[config.mk]
export PLATFORM = ihp-sg13g2
export DESIGN_NAME = mem_interface
export DESIGN_NICKNAME = d
export VERILOG_FILES = /design/src/rtl/mem_if_pkg.sv /design/src/rtl/mem_wait_counter.sv /design/src/rtl/mem_interface.sv
export SDC_FILE = /design/constraint.sdc
export NUM_CORES = 1
export LEC_CHECK = 0
export BUFFER_PORTS_ARGS = -buffer_cell sg13g2_buf_4
export CAP_MARGIN = 10
export CORE_MARGIN = 20
export CORE_UTILIZATION = 51
export DETAILED_ROUTE_END_ITERATION = 12
export PLACE_DENSITY_LB_ADDON = 0.12
export SKIP_CTS_REPAIR_TIMING = 1
export SLEW_MARGIN = 20
export SYNTH_ARGS = -nofsm -noshare
export SYNTH_HDL_FRONTEND = slang
export SYNTH_SLANG_ARGS = --single-unit
[constraint.sdc]
create_clock -name Clock -period 1.4 [get_ports Clock]
set_input_delay 0.42 -clock Clock [delete_from_list [all_inputs] [get_ports Clock]]
set_output_delay 0.42 -clock Clock [all_outputs]
set_load 0.1 [all_outputs]
[src/rtl/mem_if_pkg.sv]
// Shared definitions for the multicycle memory interface: state and
// operation encodings plus the default geometry of the word RAM.
package mem_if_pkg;

  localparam int MEM_ADDR_W = 9;
  localparam int MEM_DATA_W = 32;
  localparam int MAX_WAIT   = 15;

  // Width of the wait-state counter; must be able to hold MAX_WAIT.
  localparam int WAIT_CNT_W = 4;

  typedef enum logic [1:0] {
    IDLE   = 2'd0,
    WAIT   = 2'd1,
    ACCESS = 2'd2,
    DONE   = 2'd3
  } memState_e;

  typedef enum logic {
    LOAD  = 1'b0,
    STORE = 1'b1
  } memOp_e;

endpackage

[src/rtl/mem_wait_counter.sv]
// Loadable down-counter that times the WAIT state. The terminal-count
// flag is raised while the count sits at 1, i.e. in the last wait cycle,
// so the FSM can leave WAIT on that cycle.
module mem_wait_counter
  import mem_if_pkg::*;
(
  input  logic                  clk,
  input  logic                  rst,
  input  logic                  load,
  input  logic [WAIT_CNT_W-1:0] loadVal,
  input  logic                  en,
  output logic                  tc
);

  logic [WAIT_CNT_W-1:0] count;

  // Load on request acceptance, otherwise count down while enabled; stop at zero.
  always_ff @(posedge clk) begin
    if (rst) begin
      count <= '0;
    end else if (load) begin
      count <= loadVal;
    end else if (en && (count != '0)) begin
      count <= count - WAIT_CNT_W'(1);
    end
  end

  assign tc = (count == WAIT_CNT_W'(1));

endmodule

[src/rtl/mem_interface.sv]
// Multicycle memory controller between the MAR/MDR pair and a synchronous
// word RAM. A rising edge on Read or write (while idle) latches the address
// and store data, waits WAIT_STATES cycles, performs one RAM access and
// pulses done; load data is returned on rdata and held afterwards.
module mem_interface
  import mem_if_pkg::*;
#(
  parameter int ADDR_W      = MEM_ADDR_W,
  parameter int DATA_W      = MEM_DATA_W,
  parameter int WAIT_STATES = 1
) (
  input  logic              Clock,
  input  logic              Reset,
  input  logic              Read,
  input  logic              write,
  input  logic [ADDR_W-1:0] addr,
  input  logic [DATA_W-1:0] wdata,
  output logic [DATA_W-1:0] rdata,
  output logic              busy,
  output logic              done,
  output logic              err,
  output logic [ADDR_W-1:0] ram_addr,
  output logic [DATA_W-1:0] ram_data,
  output logic              ram_we,
  input  logic [DATA_W-1:0] ram_q
);

  if (WAIT_STATES < 0 || WAIT_STATES > MAX_WAIT) begin : gWaitRange
    $error("mem_interface: WAIT_STATES must lie in 0..15");
  end

  localparam logic [1:0] S_IDLE   = IDLE;
  localparam logic [1:0] S_WAIT   = WAIT;
  localparam logic [1:0] S_ACCESS = ACCESS;
  localparam logic [1:0] S_DONE   = DONE;

  localparam logic [WAIT_CNT_W-1:0] WAIT_INIT = WAIT_CNT_W'(WAIT_STATES);
  localparam bit                    HAS_WAIT  = (WAIT_STATES > 0);

  logic [1:0]        state;
  logic              readPrev;
  logic              writePrev;
  logic              readRise;
  logic              writeRise;
  logic              bothRise;
  logic              accept;
  memOp_e            op;
  logic [ADDR_W-1:0] addrLatch;
  logic [DATA_W-1:0] dataLatch;
  logic [DATA_W-1:0] holdReg;
  logic              errReg;
  logic              waitTc;

  // Requests are edges against the previous-cycle levels, so a level held
  // through done never re-triggers. Simultaneous edges are rejected.
  assign readRise  = Read  & ~readPrev;
  assign writeRise = write & ~writePrev;
  assign bothRise  = readRise & writeRise;
  assign accept    = (state == S_IDLE) && (readRise ^ writeRise);

  // Registered copies of the request levels, updated in every state.
  always_ff @(posedge Clock) begin
    if (Reset) begin
      readPrev  <= 1'b0;
      writePrev <= 1'b0;
    end else begin
      readPrev  <= Read;
      writePrev <= write;
    end
  end

  // One-cycle error pulse when both request lines rise together.
  always_ff @(posedge Clock) begin
    if (Reset) begin
      errReg <= 1'b0;
    end else begin
      errReg <= bothRise;
    end
  end

  // Wait-state timer, loaded with WAIT_STATES when a request is accepted.
  mem_wait_counter uWaitCnt (
    .clk     (Clock),
    .rst     (Reset),
    .load    (accept),
    .loadVal (WAIT_INIT),
    .en      (state == S_WAIT),
    .tc      (waitTc)
  );

  // Access sequencer: IDLE -> [WAIT x WAIT_STATES] -> ACCESS -> DONE -> IDLE.
  always_ff @(posedge Clock) begin
    if (Reset) begin
      state <= S_IDLE;
    end else begin
      case (state)
        S_IDLE: begin
          if (accept) begin
            state <= HAS_WAIT ? S_WAIT : S_ACCESS;
          end
        end
        S_WAIT: begin
          if (waitTc) begin
            state <= S_ACCESS;
          end
        end
        S_ACCESS: state <= S_DONE;
        S_DONE:   state <= S_IDLE;
        default:  state <= S_IDLE;
      endcase
    end
  end

  // Address, store data and operation are captured once per accepted request
  // and drive the RAM pins directly until the next request replaces them.
  always_ff @(posedge Clock) begin
    if (Reset) begin
      addrLatch <= '0;
      dataLatch <= '0;
      op        <= LOAD;
    end else if (accept) begin
      addrLatch <= addr;
      dataLatch <= wdata;
      op        <= writeRise ? STORE : LOAD;
    end
  end

  // Load result hold register; the RAM output is only valid in DONE.
  always_ff @(posedge Clock) begin
    if (Reset) begin
      holdReg <= '0;
    end else if ((state == S_DONE) && (op == LOAD)) begin
      holdReg <= ram_q;
    end
  end

  // Output decode: load data bypasses the hold register in its DONE cycle.
  always_comb begin
    rdata = holdReg;
    if ((state == S_DONE) && (op == LOAD)) begin
      rdata = ram_q;
    end
  end

  assign busy     = (state != S_IDLE);
  assign done     = (state == S_DONE);
  assign err      = errReg;
  assign ram_addr = addrLatch;
  assign ram_data = dataLatch;
  assign ram_we   = (state == S_ACCESS) && (op == STORE);

endmodule
---- Word level (Yosys, flattened, before mapping) ----
Index checks and enable logic that the tools add are counted.
storage, ports and cells
  input port bits ......................... 77
  output and inout port bits .............. 77
  bits in registers ....................... 83
  latch bits .............................. 0
  ROM bits ................................ 0
  memories kept ........................... 0
  RAM bits ................................ 0
  word-level logic and storage cells ...... 41
cells by class
  $lt $le $gt $ge ......................... 0
  equality and inequality tests ........... 6
  bitwise gates (word level) .............. 7
  shift operators ......................... 0
  multiplexer cells ....................... 7
  divide/modulo/power cells ............... 0
  add/sub/neg operators ................... 1
  reduce and logical (&&, ||, !) cells .... 10
  multipliers ............................. 0
operators with widths
  operator                                          number
  two-way mux 32 bit                                1
  case mux 2 bit (4 select lines)                   1
  == test 2 bit, second input constant              2
  == test 4 x 1 -> 1 bit, second input constant     1
  logical AND 1 bit                                 4
  two-way mux 2 bit                                 2
  != test 2 bit, second input constant              2
  nonzero test 2 bit                                2
  nonzero test 4 bit                                1
  subtractor 4 x 1 -> 4 bit, second input constant  1
  bitwise AND 1 bit                                 3
  two-way mux 1 bit                                 3
  inverter 1 bit                                    3
  == test 2 x 1 -> 1 bit, second input constant     1
  logical NOT 2 bit                                 1
  AND reduction 2 bit                               1
  OR reduction 2 bit                                1
  XOR 1 bit                                         1

---- Longest topological paths before layout ----
  word-level depth ........................ 6
  depth in mapped cells ................... 6
  mapped depth without buffers ............ 4

---- Cells and area by module ----
A second synthesis with hierarchy kept.
unflattened totals
  cell total of the unflattened synthesis .. 344
  area, all modules ....................... 7466.3 um^2
modules (own cells, without submodules)
  module            area an instance (um^2)  sequential area each (um^2)  instances  cells each
  mem_interface     6998.1                   3870.1                       1          313
  mem_wait_counter  468.1                    196.0                        1          31

---- Worst setup path after synthesis ----
No wires, ideal clock.
  path type ............................... flip-flop to output port
  start point ............................. reg state[1]
  end point ............................... out rdata[10]
  cell stages (with the launch flop) ...... 6
  data required time ...................... 0.980 ns
  buffers on the path ..................... 2
  path slack .............................. -0.372 ns
  arrival ................................. 1.352 ns
  cells stage by stage .................... dfrbpq_1 > and2_1 > and2_1 > buf_2 > buf_8 > mux2_1
between the ends
  word-level cells in the longest chain between the ends .. 3
ends and longest elaborated chain
  item                      RTL line              source
  start: declaration        mem_interface.sv:40   logic [1:0] state;
  start signal: assignment  mem_interface.sv:99   state <= HAS_WAIT ? S_WAIT : S_ACCESS;
  == test 2 bit             --
  net done                  mem_interface.sv:20   output logic done,
  logical AND 1 bit         mem_interface.sv:140  if ((state == S_DONE) && (op == LOAD)) begin
  two-way mux 32 bit        --
  end: declaration          mem_interface.sv:18   output logic [DATA_W-1:0] rdata,
The timed path passes the listed nets, and every way through them passes these cells.

---- Worst setup path in the final report ----
  start point ............................. reg state[0]
  end point ............................... out rdata[20]
between the ends
  word-level cells in the longest chain between the ends .. 3
ends and longest elaborated chain
  item                RTL line
  == test 2 bit       mem_interface.sv:140
  logical AND 1 bit   mem_interface.sv:140
  two-way mux 32 bit  --
No other way between the ends.

==> impl_metrics.tcl <==
set metrics [dict create \
    outcome "finished with violations" \
    violations "max-fanout violations, negative setup slack" \
    place_hpwl_um 12800 \
    criticalPathCategory "flip-flop to primary output" \
    r2r_cells 6 \
    yosysUniqueCellTypes 22 \
    clk_pin_slew_worst_paths_ns 0.03 \
    ys.flop_type "dfrbpq_1" \
    rrSetupSlack_ns 0.22 \
    drv_cap 0 \
    synth_comb_area_leader "multiplexers" \
    finClkSkew_ns 0.00300 \
    hold-path-endpoint "readPrev" \
    synth_top_area_share_pct 56.4 \
    floorplan.initialDensity_pct 53.6 \
    numCtsBuffers 17 \
    p_leak_nw 264 \
    io_buffer_count 153 \
    fin_nets 693 \
    arrival_ns 1.31 \
    ys_top_cells_by_area "dfrbpq_1 (56%), mux2_1 (18%), nor2b_1 (15%)" \
    synth.ff_latch_count 83 \
    synth_commonest_cells "nor2b_1 (116), dfrbpq_1 (83), mux2_1 (73)" \
    layout.cells.non_filler 627 \
    antenna_found_initial 0 \
    cts_tree "built" \
    hold_path.class "input port to flip-flop" \
    die_h_um 159 \
    syn_area_um2 7200 \
    synth_top_area_cell "dfrbpq_1" \
    max-vdd-ir-drop_mv 4.08 \
    hold_viol 0 \
    drt_wl_total_um 16800 \
    wl_per_cell_um 26.8 \
    min_from "Read" \
    drt_first_pass_iters 4 \
    grt_setup_unrepaired "yes" \
    tightest_slew_ns 0.239 \
    setup_viol 34 \
    yosys.area_share.simple_pct 17.1 \
    clock-root-buffer "buf_4" \
    maxSlewHeadroom_pct 90.5 \
    grt_pass1_wl_um 23000 \
    ys_warn_count 1 \
    dieArea_um2 25200 \
    clk_latency_ns 0.33 \
    finalCritPeriodShare_pct 124 \
    io_pins 154 \
    htree_levels 4 \
    area_growth_pct 56.0 \
    netlist_instances 334 \
    overflow 0 \
    synthMuxAreaShare_pct 18.9 \
    antenna_cells 0 \
    postRouteAntennaNets 0 \
    synth_compound_area_share_pct 1.46 \
    vias 3058 \
    drt_iter0_drc 153 \
    path_max_fanout 8 \
    rr_endpoint "ram_addr[0]" \
    drcViolationCount 0 \
    num_rows 30 \
    clock-sinks 83 \
    clock.fmax_ghz 0.577 \
    synth_xor_area_share_pct 0.202 \
    start_kind "flip-flop" \
    tap_cells 0 \
    fanout_violations 1 \
    fillerInstances 459 \
    power_density_nw_per_um2 570 \
    grt_pass1_vias 3169 \
    gp_congestion 0.580 \
    core_region_area_um2 13400 \
    die_x_um 159 \
    period_needed_ns 1.73 \
    placedCellCount 585 \
    tns_ns -9.10 \
    end_kind "primary output" \
    yosysSeqAreaShare_pct 56.4 \
    yosysMostFrequentCell "nor2b_1" \
    clock_path_buffers 2 \
    grtUsageTotal_pct 8.27 \
    grt_max_degree 17 \
    drive_gt1_share_pct 36.5 \
    postSynthAreaPerCell_um2 21.6 \
    viasPerCell 4.88 \
    min_path_cells 2 \
    timing.rr.start "state[1]" \
    worst_slack_ns -0.332 \
    finalMaxSlewViolations 0 \
    cp.required_ns 0.98 \
]
## stage by stage
step	hold slack [ns]	power, W	area, µm²	setup slack [ns]	utilization (%)
after detailed placement	0.295	0.00487	10200	0.00481	75.7
final	0.247	0.00641	11200	-0.332	83.6
after global routing	0.229	0.00658	11200	-0.395	83.6
after floorplan	0.278	0.00450	7940	-0.0903	-
after CTS	0.236	0.00639	10600	-0.354	79.2
after global placement	0.290	0.00485	10200	0.0303	75.7
## cell type report
cell class / instances / area, µm² / share of cell area [%]
tie: 83 / 602 / 5.36
multi-input combinational: 222 / 2780 / 24.7
timing repair buffer: 204 / 3300 / 29.4
clock buffer: 17 / 392 / 3.49
sequential: 83 / 4070 / 36.2
clock inverter: 13 / 70.8 / 0.630
inverter: 5 / 27.2 / 0.242
## cell usage in the layout, fill, tap and decap left out, types with 3 or more instances in the layout
cell type / synthesis / final
nor2_1: 4 / 4
dfrbpq_1: 83 / 81
buf_1: 14 / 32
mux2_2: 2 / 34
o21ai_1: 3 / 3
buf_8: 4 / 52
buf_2: 1 / 6
nor3_1: 5 / 5
nand2_1: 3 / 3
nor2b_1: 116 / 116
mux2_1: 73 / 41
buf_4: 0 / 122
tiehi: 1 / 83
buf_16: 4 / 9
inv_1: 5 / 18
a21oi_1: 4 / 4
## power by group
group	total (W)	internal, W	switching, W
sequential	0.00347	0.00341	0.0000559
combinational	0.00142	0.000607	0.000812
clock	0.00152	0.000889	0.000632
## sequential cells by signal, summed over array words and instances (netlist names)
| signal | cells |
|---|---|
| ram_data | 32 |
| writePrev | 1 |
| readPrev | 1 |
| holdReg | 32 |
| state | 2 |
| op | 1 |
| err | 1 |
| ram_addr | 9 |
| uWaitCnt.count | 4 |
## per-layer routing
| metal | share of wire [%] | routed length (µm) | vias up | track usage [%] |
|---|---|---|---|---|
| Metal5 | 0 | 0 | - | 0 |
| Metal4 | 2.4 | 406 | 0 | 0 |
| Metal3 | 39 | 6500 | 52 | 12.0 |
| Metal2 | 59 | 9910 | 1349 | 22.4 |
| Metal1 | - | - | 1657 | - |
## kinds of logic (layout without fill, tap and decap cells)
logic type	count (synthesis)	count (layout)
AOI/OAI and AO/OA	10	10
xor gates and xnor gates	1	1
buffers and inverters	28	239
DFF	83	83
muxes	75	75
other	1	83
and+or+nand+nor	136	136
## critical path, stage by stage, from the launching register on
cell and delay (ns):
dfrbpq_2 0.21, and2_2 0.11, and2_2 0.13, buf_16 0.09
buf_1 0.10, mux2_2 0.21, buf_8 0.12
## worst max path at each step
stage | startpoint | end | slack (ns)
global placement | state[0] | rdata[11] | 0.03
CTS | state[0] | rdata[8] | -0.35
detailed placement | state[0] | rdata[11] | 0.005
floorplan | state[1] | rdata[10] | -0.09
global route | state[0] | rdata[20] | -0.40
finish | state[0] | rdata[20] | -0.33
Note: power is estimated with default switching activity, not from simulation.
